--- config.mk ---
export PLATFORM = asap7
export DESIGN_NAME = meta_array_rmw_ctrl
export DESIGN_NICKNAME = d
export VERILOG_FILES = /design/src/rtl/meta_array_rmw_ctrl.sv
export SDC_FILE = /design/constraint.sdc
export NUM_CORES = 1
export LEC_CHECK = 0
export BUFFER_PORTS_ARGS = -buffer_cell BUFx2_ASAP7_75t_R
export CELL_PAD_IN_SITES_DETAIL_PLACEMENT = 1
export CELL_PAD_IN_SITES_GLOBAL_PLACEMENT = 1
export CORE_MARGIN = 1
export CORE_UTILIZATION = 40
export CORNER = BC
export DETAILED_ROUTE_END_ITERATION = 16
export PLACE_DENSITY_LB_ADDON = 0.1
export SYNTH_ARGS = -nofsm -noshare
export SYNTH_HDL_FRONTEND = slang
export SYNTH_SLANG_ARGS = --single-unit
--- constraint.sdc ---
# times in ps, capacitances in fF
create_clock -name clock -period 310 [get_ports clock]
set_input_delay 31 -clock clock [delete_from_list [all_inputs] [get_ports clock]]
set_output_delay 31 -clock clock [all_outputs]
set_load 1 [all_outputs]
--- src/rtl/meta_array_rmw_ctrl.sv ---
// Client-side controller for a WAYS x DW x SETS two-port metadata array:
// zero-sweeps the array after reset, then runs a one-per-cycle read-modify-write engine.
module meta_array_rmw_ctrl #(
    parameter int SETS = 512,
    parameter int WAYS = 4,
    parameter int DW   = 2,
    localparam int AW  = $clog2(SETS),
    localparam int WW  = $clog2(WAYS)
) (
    input  logic          clock,
    input  logic          reset,
    input  logic          io_req_valid,
    output logic          io_req_ready,
    input  logic [AW-1:0] io_req_set,
    input  logic [WW-1:0] io_req_way,
    input  logic [1:0]    io_req_op,
    input  logic [DW-1:0] io_req_data,
    output logic          io_resp_valid,
    output logic [DW-1:0] io_resp_old,
    output logic [DW-1:0] io_resp_new,
    output logic          io_init_done,
    output logic [AW-1:0] io_sram_r_addr,
    input  logic [DW-1:0] io_sram_r_data_0,
    input  logic [DW-1:0] io_sram_r_data_1,
    input  logic [DW-1:0] io_sram_r_data_2,
    input  logic [DW-1:0] io_sram_r_data_3,
    output logic          io_sram_w_en,
    output logic [AW-1:0] io_sram_w_addr,
    output logic [DW-1:0] io_sram_w_data_0,
    output logic [DW-1:0] io_sram_w_data_1,
    output logic [DW-1:0] io_sram_w_data_2,
    output logic [DW-1:0] io_sram_w_data_3,
    output logic [WAYS-1:0] io_sram_w_maskOH
);

    localparam logic [1:0]    OP_WRITE  = 2'd0;
    localparam logic [1:0]    OP_INC    = 2'd1;
    localparam logic [1:0]    OP_DEC    = 2'd2;
    localparam logic [1:0]    OP_CLRSET = 2'd3;
    localparam logic [DW-1:0] VAL_MAX   = {DW{1'b1}};
    localparam logic [DW-1:0] VAL_ZERO  = {DW{1'b0}};
    localparam logic [DW-1:0] VAL_ONE   = {{(DW-1){1'b0}}, 1'b1};
    localparam logic [AW-1:0] LAST_SET  = AW'(SETS - 1);

    typedef enum logic [0:0] {
        ST_INIT = 1'b0,
        ST_RUN  = 1'b1
    } state_t;

    function automatic logic [DW-1:0] sat_inc(input logic [DW-1:0] v);
        if (v == VAL_MAX) begin
            return v;
        end else begin
            return v + VAL_ONE;
        end
    endfunction

    function automatic logic [DW-1:0] sat_dec(input logic [DW-1:0] v);
        if (v == VAL_ZERO) begin
            return v;
        end else begin
            return v - VAL_ONE;
        end
    endfunction

    function automatic logic [WAYS-1:0] way_onehot(input logic [WW-1:0] w);
        logic [WAYS-1:0] m;
        m    = {WAYS{1'b0}};
        m[w] = 1'b1;
        return m;
    endfunction

    state_t                  state_r, state_s;
    logic [AW-1:0]           cnt_r;
    logic                    init_done_r;
    logic                    s1_valid_r;
    logic [AW-1:0]           s1_set_r;
    logic [WW-1:0]           s1_way_r;
    logic [1:0]              s1_op_r;
    logic [DW-1:0]           s1_data_r;
    logic                    prev_valid_r;
    logic [AW-1:0]           prev_set_r;
    logic [WAYS-1:0][DW-1:0] prev_vec_r;

    logic [WAYS-1:0][DW-1:0] rd_vec_s, base_s, wvec_s, out_vec_s;
    logic [DW-1:0]           old_s, new_s, resp_old_s;
    logic [WAYS-1:0]         mask_s;
    logic                    fwd_s, fire_s, s1_act_s;

    assign rd_vec_s = {io_sram_r_data_3, io_sram_r_data_2, io_sram_r_data_1, io_sram_r_data_0};
    assign fire_s   = io_req_valid & io_req_ready;
    assign s1_act_s = s1_valid_r & (state_r == ST_RUN) & ~reset;

    // S1 merge: the array write from the previous cycle is not yet visible in r_data,
    // so a same-set predecessor supplies the base vector instead.
    always_comb begin
        fwd_s  = prev_valid_r && (prev_set_r == s1_set_r);
        base_s = fwd_s ? prev_vec_r : rd_vec_s;
        old_s  = base_s[s1_way_r];
        case (s1_op_r)
            OP_WRITE:  new_s = s1_data_r;
            OP_INC:    new_s = sat_inc(old_s);
            OP_DEC:    new_s = sat_dec(old_s);
            OP_CLRSET: new_s = VAL_ZERO;
            default:   new_s = old_s;
        endcase
        wvec_s = base_s;
        if (s1_op_r == OP_CLRSET) begin
            wvec_s     = {(WAYS*DW){1'b0}};
            mask_s     = {WAYS{1'b1}};
            resp_old_s = VAL_ZERO;
        end else begin
            wvec_s[s1_way_r] = new_s;
            mask_s           = way_onehot(s1_way_r);
            resp_old_s       = old_s;
        end
    end

    // Next-state and port drive; every output is forced low while reset is asserted.
    always_comb begin
        state_s          = state_r;
        io_req_ready     = 1'b0;
        io_resp_valid    = 1'b0;
        io_resp_old      = VAL_ZERO;
        io_resp_new      = VAL_ZERO;
        io_sram_r_addr   = {AW{1'b0}};
        io_sram_w_en     = 1'b0;
        io_sram_w_addr   = {AW{1'b0}};
        io_sram_w_maskOH = {WAYS{1'b0}};
        out_vec_s        = {(WAYS*DW){1'b0}};
        if (reset) begin
            state_s = ST_INIT;
        end else begin
            case (state_r)
                ST_INIT: begin
                    io_sram_w_en     = 1'b1;
                    io_sram_w_addr   = cnt_r;
                    io_sram_w_maskOH = {WAYS{1'b1}};
                    if (cnt_r == LAST_SET) begin
                        state_s = ST_RUN;
                    end else begin
                        state_s = ST_INIT;
                    end
                end
                ST_RUN: begin
                    io_req_ready   = 1'b1;
                    io_sram_r_addr = io_req_set;
                    if (s1_valid_r) begin
                        io_sram_w_en     = 1'b1;
                        io_sram_w_addr   = s1_set_r;
                        io_sram_w_maskOH = mask_s;
                        out_vec_s        = wvec_s;
                        io_resp_valid    = 1'b1;
                        io_resp_old      = resp_old_s;
                        io_resp_new      = new_s;
                    end else begin
                        out_vec_s = {(WAYS*DW){1'b0}};
                    end
                end
                default: begin
                    state_s = ST_INIT;
                end
            endcase
        end
    end

    assign io_sram_w_data_0 = out_vec_s[0];
    assign io_sram_w_data_1 = out_vec_s[1];
    assign io_sram_w_data_2 = out_vec_s[2];
    assign io_sram_w_data_3 = out_vec_s[3];
    assign io_init_done     = init_done_r;

    // FSM state register.
    always_ff @(posedge clock) begin
        if (reset) begin
            state_r <= ST_INIT;
        end else begin
            state_r <= state_s;
        end
    end

    // Init sweep counter and the sticky done flag raised after the last set is written.
    always_ff @(posedge clock) begin
        if (reset) begin
            cnt_r       <= {AW{1'b0}};
            init_done_r <= 1'b0;
        end else if (state_r == ST_INIT) begin
            cnt_r       <= cnt_r + {{(AW-1){1'b0}}, 1'b1};
            init_done_r <= (cnt_r == LAST_SET);
        end else begin
            cnt_r       <= cnt_r;
            init_done_r <= init_done_r;
        end
    end

    // S0->S1 request capture and the one-deep forwarding record of the last S1 write.
    always_ff @(posedge clock) begin
        if (reset) begin
            s1_valid_r   <= 1'b0;
            s1_set_r     <= {AW{1'b0}};
            s1_way_r     <= {WW{1'b0}};
            s1_op_r      <= 2'd0;
            s1_data_r    <= VAL_ZERO;
            prev_valid_r <= 1'b0;
            prev_set_r   <= {AW{1'b0}};
            prev_vec_r   <= {(WAYS*DW){1'b0}};
        end else begin
            s1_valid_r   <= fire_s;
            if (fire_s) begin
                s1_set_r  <= io_req_set;
                s1_way_r  <= io_req_way;
                s1_op_r   <= io_req_op;
                s1_data_r <= io_req_data;
            end else begin
                s1_set_r  <= s1_set_r;
                s1_way_r  <= s1_way_r;
                s1_op_r   <= s1_op_r;
                s1_data_r <= s1_data_r;
            end
            prev_valid_r <= s1_act_s;
            prev_set_r   <= s1_set_r;
            prev_vec_r   <= wvec_s;
        end
    end

endmodule

==> results by group, run 1 <==
Outcome
  – Outcome: finished, violations left
  – Failing checks: negative setup slack

Logic synthesis
  – Yosys reg bits: 45
  – Post-Syn Nets: 304
  – Syn Area/Cell: 0.131 µm²
  – Dominant cell type by area after synthesis: DFFHQNx1
  – Post-Synthesis Cell Area: 36.5 µm²
  – Yosys warning total: 1
  – Synth area leaders: DFFHQNx1 (36%), OA211x2 (5.4%), XOR2x2 (4.8%)
  – Mapped Cells: 278
  – Register area share after synthesis: 35.9%
  – Distinct cells, synth: 31
  – Synth top area share: 35.9%

Critical path
  – Worst r2r dst: prev_vec_r[5]$_SDFF_PP0_
  – Reg2Reg Setup Slack: 14 ps
  – CP max stage delay: 51 ps
  – Slowest CP cell: DFFHQNx1
  – CP Cell Sequence: XOR2x2 -> OR4x2 -> BUFx6f -> OR4x2 -> OA21x2 -> AO221x1 -> OA21x2 -> OA22x2 -> OA211x2 -> BUFx3
  – Worst Setup EP: io_sram_w_data_2[0]
  – WP data required: 279 ps
  – Data arrival, critical path: 323 ps
  – Critical path startpoint: s1_set_r[2]$_SDFFE_PP0P_
  – CP startpoint kind: flip-flop
  – Bufs and invs on worst path: 2
  – Register-to-Register Path Depth: 11
  – Worst Setup End Kind: output pin
  – Delay-heaviest family, CP: compound AO/OA/AOI/OAI gates
  – Worst-path maximum fanout: 5
  – Critical path class: flip-flop to output pin
  – Reg2reg start: s1_set_r[2]$_SDFFE_PP0P_
  – CP Depth: 10

Die
  – Chip height: 11.6 µm
  – Starting Density: 40.6%
  – Die area: 133 µm²
  – Die Width: 11.6 µm
  – Core area: 89.8 µm²
  – Core Rows: 35
  – IO Count: 64

STA
  – Min Tclk post-route: 354 ps
  – TNS Setup: -430 ps
  – Worst slew margin relative to its limit: 74.8%
  – Final worst setup slack: -44.1 ps
  – RSZ-0062 raised after global routing: yes
  – Slew Limit Fails: 0
  – Period utilization: 114%
  – Fmax: 2820 MHz
  – Final setup viols: 11
  – Clock Skews: 4.98 ps
  – Final Hold Vio Count: 0
  – Slew at the pin with the worst max-slew slack: 80.7 ps

Clocking
  – Num CTS Buffers: 5
  – Clock Path Buffers: 2
  – Clk root buf: BUFx2
  – CTS H-Tree Depth: 2
  – TritonCTS Sinks: 45
  – CTS tree: built
  – Clock transition at the registers of the reported paths: 34 ps
  – Clock latency on the worst-skew pair: 43 ps

Global route
  – First-pass GRT wire length: 1.37 mm
  – Largest net degree at the start of global routing: 32
  – Total GRT Usage: 7.93%
  – Remaining global-route overflow: 0
  – Vias in the first global route: 2790

Min path
  – Worst Hold Class: primary input to flip-flop
  – Hold Startpoint: io_req_set[0]

Detailed routing
  – DR iter-0 viols: 56
  – M2 wire length: 379 µm
  – Vias/cell: 6.35
  – M3 Routed Length: 405 µm
  – Top routing layer used: M5
  – WL/cell: 1.95 µm
  – DRT Pass-1 Iters: 4
  – Vias: 2884
  – M4 WL: 66 µm
  – Remaining antenna violation count after routing: 0
  – DR DRC count: 0
  – Routed WL: 884 µm

Power
  – Clk pwr share: 29.7%
  – Pwr per Cell Area: 7910 nW/µm²
  – Lkg Pwr: 33.0 nW
  – Design Power: 0.373 mW
  – Peak supply drop: 0.00240 V
  – Net Sw Power: 0.102 mW
  – Net Sw Frac: 27.2%
  – Seq pwr share: 59.6%
  – P_int: 0.271 mW
  – Combinational Power Share: 10.6%

Final layout
  – Area growth syn-to-layout: 29.1%
  – Layout cell share with drive strength beyond 1: 54.7%
  – Commonest non-fill, non-tap cell in the layout: BUFx2
  – Layout Cells excl Fill: 454
  – Register area: 13.1 µm²
  – N_diodes: 0
  – Fillers: 675
  – Most frequent cells in the layout: BUFx2 (70), DFFHQNx1 (45), BUFx3 (43)
  – Multi-input gate area: 21.1 µm²
  – Final nets: 409

Place
  – DP HPWL: 658 µm
  – Final Wtd Congestion: 0.540
  – Dpl cells: 417
  – Input/output buffers: 63

Run
  – Max-cap viol count: 0
[stage by stage]
stage / worst slack (ps) / hold slack [ps] / cell area, µm² / util [%]
floorplan: 13.9 / 34.6 / 36.5 / -
global placement: 3.71 / 45.9 / 43.8 / 48.7
detailed placement: 1.50 / 46.1 / 43.8 / 48.7
CTS: -44.1 / 0.212 / 46.8 / 52.1
global route: -54.8 / 1.26 / 47.1 / 52.5
finish: -44.1 / 2.25 / 47.1 / 52.5
[metal layers]
metal | track usage, % | vias to the layer above
M1 | - | 1178
M2 | 18.5 | 1524
M3 | 14.9 | 138
M4 | 3.18 | 44
M5 | 2.31 | 0
M6 | 0 | 0
M7 | 0 | -
[cells in the mapped netlist (all sizes together)]
cell,count
AND4,2
AOI21,1
NOR2,15
BUF,14
AND3,9
OAI22,9
OR3,19
DFFHQN,45
AO221,1
OAI21,4
INV,32
OA22,2
AO33,2
AOI221,2
XNOR2,8
OA211,17
XOR2,11
OA21,12
NAND3,4
AND2,19
AO21,15
AO31,4
OR4,10
NAND2,13
OR5,2
OR2,6
[sequential cells by signal, summed over array words and instances (netlist names)]
signal and count:
cnt_r 9, io_init_done 1, prev_set_r 9, prev_valid_r 1
prev_vec_r 8, s1_data_r 2, s1_op_r 2, s1_set_r 9
s1_valid_r 1, s1_way_r 2, state_r 1
[worst min-delay path by stage]
stage	cells after the start	slack (ps)	to
after global placement	2	46	io_init_done$_SDFFE_PP0N_
after global routing	2	1	s1_set_r[0]$_SDFFE_PP0P_
after CTS	2	0.2	s1_set_r[3]$_SDFFE_PP0P_
final	2	2	s1_set_r[0]$_SDFFE_PP0P_
after detailed placement	2	46	io_init_done$_SDFFE_PP0N_
after floorplan	1	35	s1_way_r[0]$_SDFFE_PP0P_
[kinds of logic (layout without fill, tap and decap cells)]
| kind of cell | after synthesis | count (layout) | synth area share [%] |
|---|---|---|---|
| AOI/OAI and AO/OA | 69 | 71 | 23.2 |
| and+or+nand+nor | 99 | 99 | 25.5 |
| xor gates and xnor gates | 19 | 19 | 8.35 |
| DFF | 45 | 45 | 35.9 |
| buffers and inverters | 46 | 150 | 6.95 |
[cell type report]
| class | instances | area share (%) |
|---|---|---|
| multi-input cells | 189 | 44.9 |
| flip-flops and latches | 45 | 27.8 |
| repair buffers | 110 | 18.7 |
| well taps | 70 | 4.33 |
| inverters | 32 | 2.97 |
| clock buffers | 5 | 0.774 |
| clock inverters | 3 | 0.557 |
[power groups by stage]
stage               Clock [mW]  Combinational, mW  Sequential (mW)
floorplan                    0             0.0213            0.230
global placement             0             0.0327            0.231
detailed placement           0             0.0329            0.231
CTS                      0.113             0.0389            0.222
global route             0.119             0.0415            0.223
finish                   0.111             0.0397            0.222
[what timing repair did]
| item | in CTS | in global routing |
|---|---|---|
| pin swaps | 17 | 2 |
| cloned | 2 | 0 |
| setup endpoints to repair | 10 | 11 |
| hold buffers | 11 | 2 |
| hold endpoints to repair | 11 | 2 |
| setup buffers | 12 | 2 |
| resized for setup | 13 | 0 |
Note: power is estimated with default switching activity, not from simulation.
==> inputs of run 2 (changes only) <==
--- a/config.mk
+++ b/config.mk
@@ -5,6 +5,7 @@
 export SDC_FILE = /design/constraint.sdc
 export NUM_CORES = 1
 export LEC_CHECK = 0
+export ABC_AREA = 1
 export BUFFER_PORTS_ARGS = -buffer_cell BUFx2_ASAP7_75t_R
 export CELL_PAD_IN_SITES_DETAIL_PLACEMENT = 1
 export CELL_PAD_IN_SITES_GLOBAL_PLACEMENT = 1
==> results by group, run 2 <==
Outcome
  – Outcome: finished, violations left (unchanged)
  – Failing checks: negative setup slack (unchanged)

Logic synthesis
  – Post-synth top cells: NOR2x1 (56), INVx1 (49), DFFHQNx1 (45) (was DFFHQNx1 (45), INVx1 (32), AND2x2 (19))
  – Mapped Cells: 348 (was 278)
  – Share of flip-flops with an asynchronous set or reset: 0% (unchanged)
  – Post-Synthesis Cell Area: 40.6 µm² (was 36.5 µm²)
  – Syn Area/Cell: 0.117 µm² (was 0.131 µm²)
  – Dominant cell type by area after synthesis: DFFHQNx1 (unchanged)
  – Register area share after synthesis: 32.3% (was 35.9%)
  – Distinct cells, synth: 26 (was 31)
  – Synth area leaders: DFFHQNx1 (32%), NOR2x1 (12%), NAND2x1 (6.2%) (was DFFHQNx1 (36%), OA211x2 (5.4%), XOR2x2 (4.8%))
  – Ys flop type: DFFHQNx1 (unchanged)
  – Yosys reg bits: 45 (unchanged)
  – Most frequent cell after synthesis: NOR2x1 (was DFFHQNx1)
  – Synth top area share: 32.3% (was 35.9%)
  – Post-Syn Nets: 374 (was 304)
  – Yosys warning total: 1 (unchanged)

Detailed routing
  – DRT Pass-1 Iters: 3 (was 4)
  – DR DRC count: 0 (unchanged)
  – Routed WL: 945 µm (was 884 µm)
  – WL/cell: 1.80 µm (was 1.95 µm)
  – DR iter-0 viols: 30 (was 56)
  – Remaining antenna violation count after routing: 0 (unchanged)
  – Vias: 3178 (was 2884)
  – Vias/cell: 6.05 (was 6.35)

Clocking
  – TritonCTS Sinks: 45 (unchanged)
  – Clock transition at the registers of the reported paths: 32 ps (was 34 ps)
  – CTS tree: built (unchanged)
  – Clock latency on the worst-skew pair: 42 ps (was 43 ps)
  – Num CTS Buffers: 5 (unchanged)
  – Clk root buf: BUFx2 (unchanged)
  – Clock Path Buffers: 2 (unchanged)
  – CTS H-Tree Depth: 2 (unchanged)

Power
  – Design Power: 0.401 mW (was 0.373 mW)
  – Peak supply drop: 0.00244 V (was 0.00240 V)
  – Lkg Pwr: 36.5 nW (was 33.0 nW)
  – Pwr per Cell Area: 7710 nW/µm² (was 7910 nW/µm²)

Die
  – Core Rows: 37 (was 35)
  – Die Width: 12.1 µm (was 11.6 µm)
  – IO Count: 64 (unchanged)
  – Core area: 100 µm² (was 89.8 µm²)
  – Die area: 146 µm² (was 133 µm²)
  – Chip height: 12.1 µm (was 11.6 µm)
  – Starting Density: 40.5% (was 40.6%)

STA
  – Slew Limit Fails: 0 (unchanged)
  – Worst slew margin relative to its limit: 66.7% (was 74.8%)
  – RSZ-0062 raised after global routing: yes (unchanged)
  – Slew at the pin with the worst max-slew slack: 107 ps (was 80.7 ps)
  – Period utilization: 109% (was 114%)
  – Fmax: 2950 MHz (was 2820 MHz)
  – Final Hold Vio Count: 0 (unchanged)
  – Final worst setup slack: -29.2 ps (was -44.1 ps)
  – Min Tclk post-route: 339 ps (was 354 ps)
  – Clock Skews: 4.13 ps (was 4.98 ps)
  – Final setup viols: 10 (was 11)

Final layout
  – Biggest regs: cnt_r: 9 flops, prev_set_r: 9 flops, s1_set_r: 9 flops (unchanged)
  – Post-route core utilization: 51.8% (was 52.5%)
  – Area growth syn-to-layout: 27.9% (was 29.1%)
  – Commonest non-fill, non-tap cell in the layout: BUFx2 (unchanged)
  – Final Instance Area: 52.0 µm² (was 47.1 µm²)
  – N_diodes: 0 (unchanged)
  – Final nets: 476 (was 409)
  – Most frequent cells in the layout: BUFx2 (63), NOR2x1 (55), INVx1 (49) (was BUFx2 (70), DFFHQNx1 (45), BUFx3 (43))
  – Layout cell share with drive strength beyond 1: 39.5% (was 54.7%)

Critical path
  – Bufs and invs on worst path: 3 (was 2)
  – CP max stage delay: 51 ps (about the same)
  – Critical path class: flip-flop to output pin (unchanged)
  – Worst Setup End Kind: output pin (unchanged)
  – CP Cell Sequence: INVx3 -> NAND2x2 -> NAND2x1 -> NOR2x1 -> NAND3x2 -> BUFx6f -> OAI21x1 -> AOI21x1 -> NOR2x1 -> NAND2x1 -> AOI21x1 -> OAI21x1 -> OAI21x1 -> NOR2x1 -> BUFx3 (was XOR2x2 -> OR4x2 -> BUFx6f -> OR4x2 -> OA21x2 -> AO221x1 -> OA21x2 -> OA22x2 -> OA211x2 -> BUFx3)
  – Slowest CP cell: DFFHQNx1 (unchanged)
  – CP startpoint kind: flip-flop (unchanged)
  – Delay-heaviest family, CP: simple AND/OR/NAND/NOR gates (was compound AO/OA/AOI/OAI gates)
  – WP data required: 279 ps (about the same)
  – Worst-path maximum fanout: 6 (was 5)
  – Data arrival, critical path: 308 ps (was 323 ps)

Place
  – DP Area: 47.0 µm² (was 43.8 µm²)
  – Input/output buffers: 63 (unchanged)
  – DP HPWL: 732 µm (was 658 µm)
  – Final Wtd Congestion: 0.522 (was 0.540)

Min path
  – Worst Hold Class: primary input to flip-flop (unchanged)

Global route
  – First-pass GRT wire length: 1.57 mm (was 1.37 mm)
  – Total GRT Usage: 8.35% (was 7.93%)
  – Largest net degree at the start of global routing: 22 (was 32)
  – Vias in the first global route: 3313 (was 2790)
  – Remaining global-route overflow: 0 (unchanged)

Run
  – Max-cap viol count: 0 (unchanged)
==> run 2: cell count changes after synthesis, sizes merged, moves of 8 or more <==
cell   change
AO32       +9
OR3       -19
INV       +20
OR4        -8
OA211     -16
NAND2     +23
AOI21     +14
AND3      +17
XNOR2      -8
NOR2      +45
OAI21     +16
==> run 2: what timing repair did <==
action	4_1_cts	5_1_grt
setup buffers	25	7
endpoints found under the setup margin	10	11
endpoints found under the hold margin	6	0
hold buffers	6	0
resized for setup	22	1
pin swaps	33	21
==> run 2: worst paths after layout <==
check                                start                       end  slack, ps  depth (start not counted)
setup reg to reg  s1_set_r[3]$_SDFFE_PP0P_  prev_vec_r[1]$_SDFF_PP0_         28                         15
hold reg to reg      cnt_r[1]$_SDFFE_PP0N_     cnt_r[1]$_SDFFE_PP0N_         43                          1
setup / recovery  s1_set_r[5]$_SDFFE_PP0P_       io_sram_w_data_0[0]        -29                         15
hold / removal               io_req_set[7]  s1_set_r[7]$_SDFFE_PP0P_          8                          3
==> run 2: area by class of cell <==
type | instances | area, µm²
Tap cell | 74 | 2.16
Inverter | 52 | 2.33
Fill cell | 791 | 48.4
Timing Repair Buffer | 109 | 9.04
Multi-Input combinational cell | 237 | 24.5
Sequential cell | 45 | 13.2
Clock buffer | 8 | 0.831
==> run 2: tightest hold or removal path, cell delays in order <==
cell and delay (ps):
BUFx2 11, AND3x1 11, AO21x1 12
==> run 2: per-layer routing <==
layer	global-route usage [%]	vias up	routed length, µm
M1	-	1323	-
M2	17.6	1709	363
M3	18.2	111	497
M4	2.51	35	58
M5	2.01	0	25
M6	0	0	0
M7	0	-	0
==> run 2: cells by family (layout without fill, tap and decap cells) <==
kind of cell | Yosys count | count (layout) | share of synthesized area [%]
AOI/OAI and AO/OA | 82 | 82 | 21.8
xor gates and xnor gates | 6 | 6 | 2.40
buffers and inverters | 66 | 169 | 8.43
DFF | 45 | 45 | 32.3
and+or+nand+nor | 149 | 149 | 35.0
==> run 2: power by group <==
part           total, mW  internal (mW)  switching [mW]
Combinational     0.0448         0.0224          0.0224
Sequential         0.222          0.220         0.00219
Clock              0.134         0.0593          0.0748
==> run 2: stage by stage <==
stage | instances | worst slack [ps] | hold WS [ps] | TNS, ps
6_report | 525 | -29.2 | 8.40 | -265
3_5_place_dp | 479 | 10.0 | 42.8 | 0
2_1_floorplan | 348 | 37.2 | 34.6 | 0
3_3_place_gp | 479 | 11.2 | 42.2 | 0
4_1_cts | 518 | -30.0 | 7.52 | -266
5_1_grt | 525 | -45.2 | 5.88 | -426
==> inputs of run 3 (changes only) <==
--- a/config.mk
+++ b/config.mk
@@ -7,10 +7,10 @@
 export LEC_CHECK = 0
 export ABC_AREA = 1
 export BUFFER_PORTS_ARGS = -buffer_cell BUFx2_ASAP7_75t_R
-export CELL_PAD_IN_SITES_DETAIL_PLACEMENT = 1
+export CELL_PAD_IN_SITES_DETAIL_PLACEMENT = 0
 export CELL_PAD_IN_SITES_GLOBAL_PLACEMENT = 1
 export CORE_MARGIN = 1
-export CORE_UTILIZATION = 40
+export CORE_UTILIZATION = 39
 export CORNER = BC
 export DETAILED_ROUTE_END_ITERATION = 16
 export PLACE_DENSITY_LB_ADDON = 0.1
==> constraint.sdc (replaced) <==
# times in ps, capacitances in fF
create_clock -name clock -period 300 [get_ports clock]
set_input_delay 30 -clock clock [delete_from_list [all_inputs] [get_ports clock]]
set_output_delay 30 -clock clock [all_outputs]
set_load 1 [all_outputs]
==> results by group, run 3 (same netlist as run 2, synthesis figures left out) <==
Clocking
  – Clk root buf: BUFx2 (unchanged)
  – CTS H-Tree Depth: 2 (unchanged)
  – TritonCTS Sinks: 45 (unchanged)
  – Clock Path Buffers: 2 (unchanged)
  – Num CTS Buffers: 5 (unchanged)
  – CTS tree: built (unchanged)
  – Clock transition at the registers of the reported paths: 31 ps (was 32 ps)
  – Clock latency on the worst-skew pair: 42 ps (about the same)

STA
  – Final worst setup slack: -36.3 ps (was -29.2 ps)
  – Slew Limit Fails: 0 (unchanged)
  – Final setup viols: 10 (unchanged)
  – Clock Skews: 3.86 ps (was 4.13 ps)
  – Final Hold Vio Count: 0 (unchanged)
  – Slew at the pin with the worst max-slew slack: 80.3 ps (was 107 ps)
  – Fmax: 2970 MHz
  – Period utilization: 112%
  – Worst hold margin: 8.38 ps (was 8.40 ps)
  – Min Tclk post-route: 336 ps
  – Worst slew margin relative to its limit: 74.9% (was 66.7%)
  – RSZ-0062 raised after global routing: yes (unchanged)

Critical path
  – Worst Setup End Kind: output pin (unchanged)
  – CP Cell Sequence: INVx1 -> NOR2x2 -> NOR2x2 -> NAND2x2 -> NOR2x2 -> NAND2x2 -> NAND2x2 -> INVx2 -> OAI21x1 -> NAND2x1 -> NOR2x1 -> NOR2x1 -> OAI21x1 -> OAI21x1 -> NOR2x1 -> BUFx3 (was INVx3 -> NAND2x2 -> NAND2x1 -> NOR2x1 -> NAND3x2 -> BUFx6f -> OAI21x1 -> AOI21x1 -> NOR2x1 -> NAND2x1 -> AOI21x1 -> OAI21x1 -> OAI21x1 -> NOR2x1 -> BUFx3)
  – Critical path class: flip-flop to output pin (unchanged)
  – Worst-path maximum fanout: 8 (was 6)
  – CP max stage delay: 53 ps (was 51 ps)
  – Data arrival, critical path: 306 ps (was 308 ps)
  – Delay-heaviest family, CP: simple AND/OR/NAND/NOR gates (unchanged)
  – Slowest CP cell: DFFHQNx2 (was DFFHQNx1)
  – WP data required: 270 ps (was 279 ps)
  – Bufs and invs on worst path: 3 (unchanged)
  – CP startpoint kind: flip-flop (unchanged)

Final layout
  – Layout cell share with drive strength beyond 1: 38.2% (was 39.5%)
  – Commonest non-fill, non-tap cell in the layout: BUFx2 (unchanged)
  – Biggest regs: cnt_r: 9 flops, prev_set_r: 9 flops, s1_set_r: 9 flops (unchanged)
  – Final nets: 467 (was 476)
  – N_diodes: 0 (unchanged)
  – Most frequent cells in the layout: BUFx2 (64), NOR2x1 (55), INVx1 (47) (was BUFx2 (63), NOR2x1 (55), INVx1 (49))
  – Post-route core utilization: 50.2% (was 51.8%)
  – Layout Cells excl Fill: 516 (was 525)
  – Area growth syn-to-layout: 25.3% (was 27.9%)
  – Final Instance Area: 50.9 µm² (was 52.0 µm²)

Power
  – Lkg Pwr: 34.7 nW (was 36.5 nW)
  – Design Power: 0.420 mW (was 0.401 mW)
  – Peak supply drop: 0.00298 V (was 0.00244 V)
  – Pwr per Cell Area: 8240 nW/µm² (was 7710 nW/µm²)

Place
  – Final Wtd Congestion: 0.540 (was 0.522)
  – DP Area: 47.5 µm² (was 47.0 µm²)
  – Dpl cells: 485 (was 479)
  – DP HPWL: 721 µm (was 732 µm)
  – Input/output buffers: 63 (unchanged)

Detailed routing
  – Vias/cell: 5.97 (was 6.05)
  – DR DRC count: 0 (unchanged)
  – WL/cell: 1.76 µm (was 1.80 µm)
  – Remaining antenna violation count after routing: 0 (unchanged)
  – Vias: 3082 (was 3178)
  – DR iter-0 viols: 17 (was 30)
  – DRT Pass-1 Iters: 4 (was 3)
  – Routed WL: 908 µm (was 945 µm)

Global route
  – First-pass GRT wire length: 1.46 mm (was 1.57 mm)
  – Remaining global-route overflow: 0 (unchanged)
  – Largest net degree at the start of global routing: 20 (was 22)
  – Total GRT Usage: 7.71% (was 8.35%)
  – Vias in the first global route: 3079 (was 3313)

Die
  – Starting Density: 40.1% (was 40.5%)
  – Die area: 149 µm² (was 146 µm²)
  – Die Width: 12.2 µm (was 12.1 µm)
  – Core Rows: 37 (unchanged)
  – IO Count: 64 (unchanged)
  – Chip height: 12.2 µm (was 12.1 µm)
  – Core area: 101 µm² (was 100 µm²)

Run
  – Max-cap viol count: 0 (unchanged)

Outcome
  – Outcome: finished, violations left (unchanged)
  – Failing checks: negative setup slack (unchanged)

Min path
  – Worst Hold Class: primary input to flip-flop (unchanged)
-- run 3: changes by cell type in the layout (fill, tap and decap cells not counted), sizes merged --
cell	before	now
BUF	117	108
-- run 3: worst min-delay path, cell delays in order --
cell,delay [ps]
BUFx2,11
AND3x1,11
AO21x1,12
-- run 3: what timing repair did --
action,CTS,global route
resized for setup,16,6
hold buffers,5,1
endpoints found under the hold margin,5,1
endpoints found under the setup margin,12,12
pin swaps,25,5
setup buffers,14,4
-- run 3: final cells by class --
class,instances,area [µm²]
clock buffer,8,0.904
fill,602,50.5
inverter,52,2.36
multi-input combinational,237,24.3
sequential,45,13.2
tap,74,2.16
timing repair buffer,100,8.02
-- run 3: path summary, 6_finish.rpt --
check                      startpoint                        to  slack (ps)  cells after the start
min reg2reg     cnt_r[1]$_SDFFE_PP0N_     cnt_r[1]$_SDFFE_PP0N_          43                      1
max          s1_set_r[3]$_SDFFE_PP0P_       io_sram_w_data_1[0]         -36                     16
min                     io_req_set[0]  s1_set_r[0]$_SDFFE_PP0P_           8                      3
max reg2reg  s1_set_r[3]$_SDFFE_PP0P_  prev_vec_r[5]$_SDFF_PP0_          15                     16
-- run 3: layer usage --
metal	GRT usage, %	wire length [µm]	part of all wire [%]
M2	16.5	371	41
M3	16.4	453	50
M4	2.54	56	6.2
M5	1.85	26	2.9
M6	0	0	0
M7	0	0	0
-- run 3: where the power goes --
part,internal [mW],switching [mW],total [mW]
Combinational,0.0221,0.0227,0.0448
Clock,0.0721,0.0737,0.146
Sequential,0.227,0.00219,0.229
-- run 3: metrics by stage --
step | setup TNS, ps | setup WS (ps)
after floorplan | 0 | 28.2
final | -339 | -36.3
after global routing | -513 | -52.8
after global placement | 0 | 0.906
after detailed placement | 0 | 1.35
after CTS | -360 | -38.7
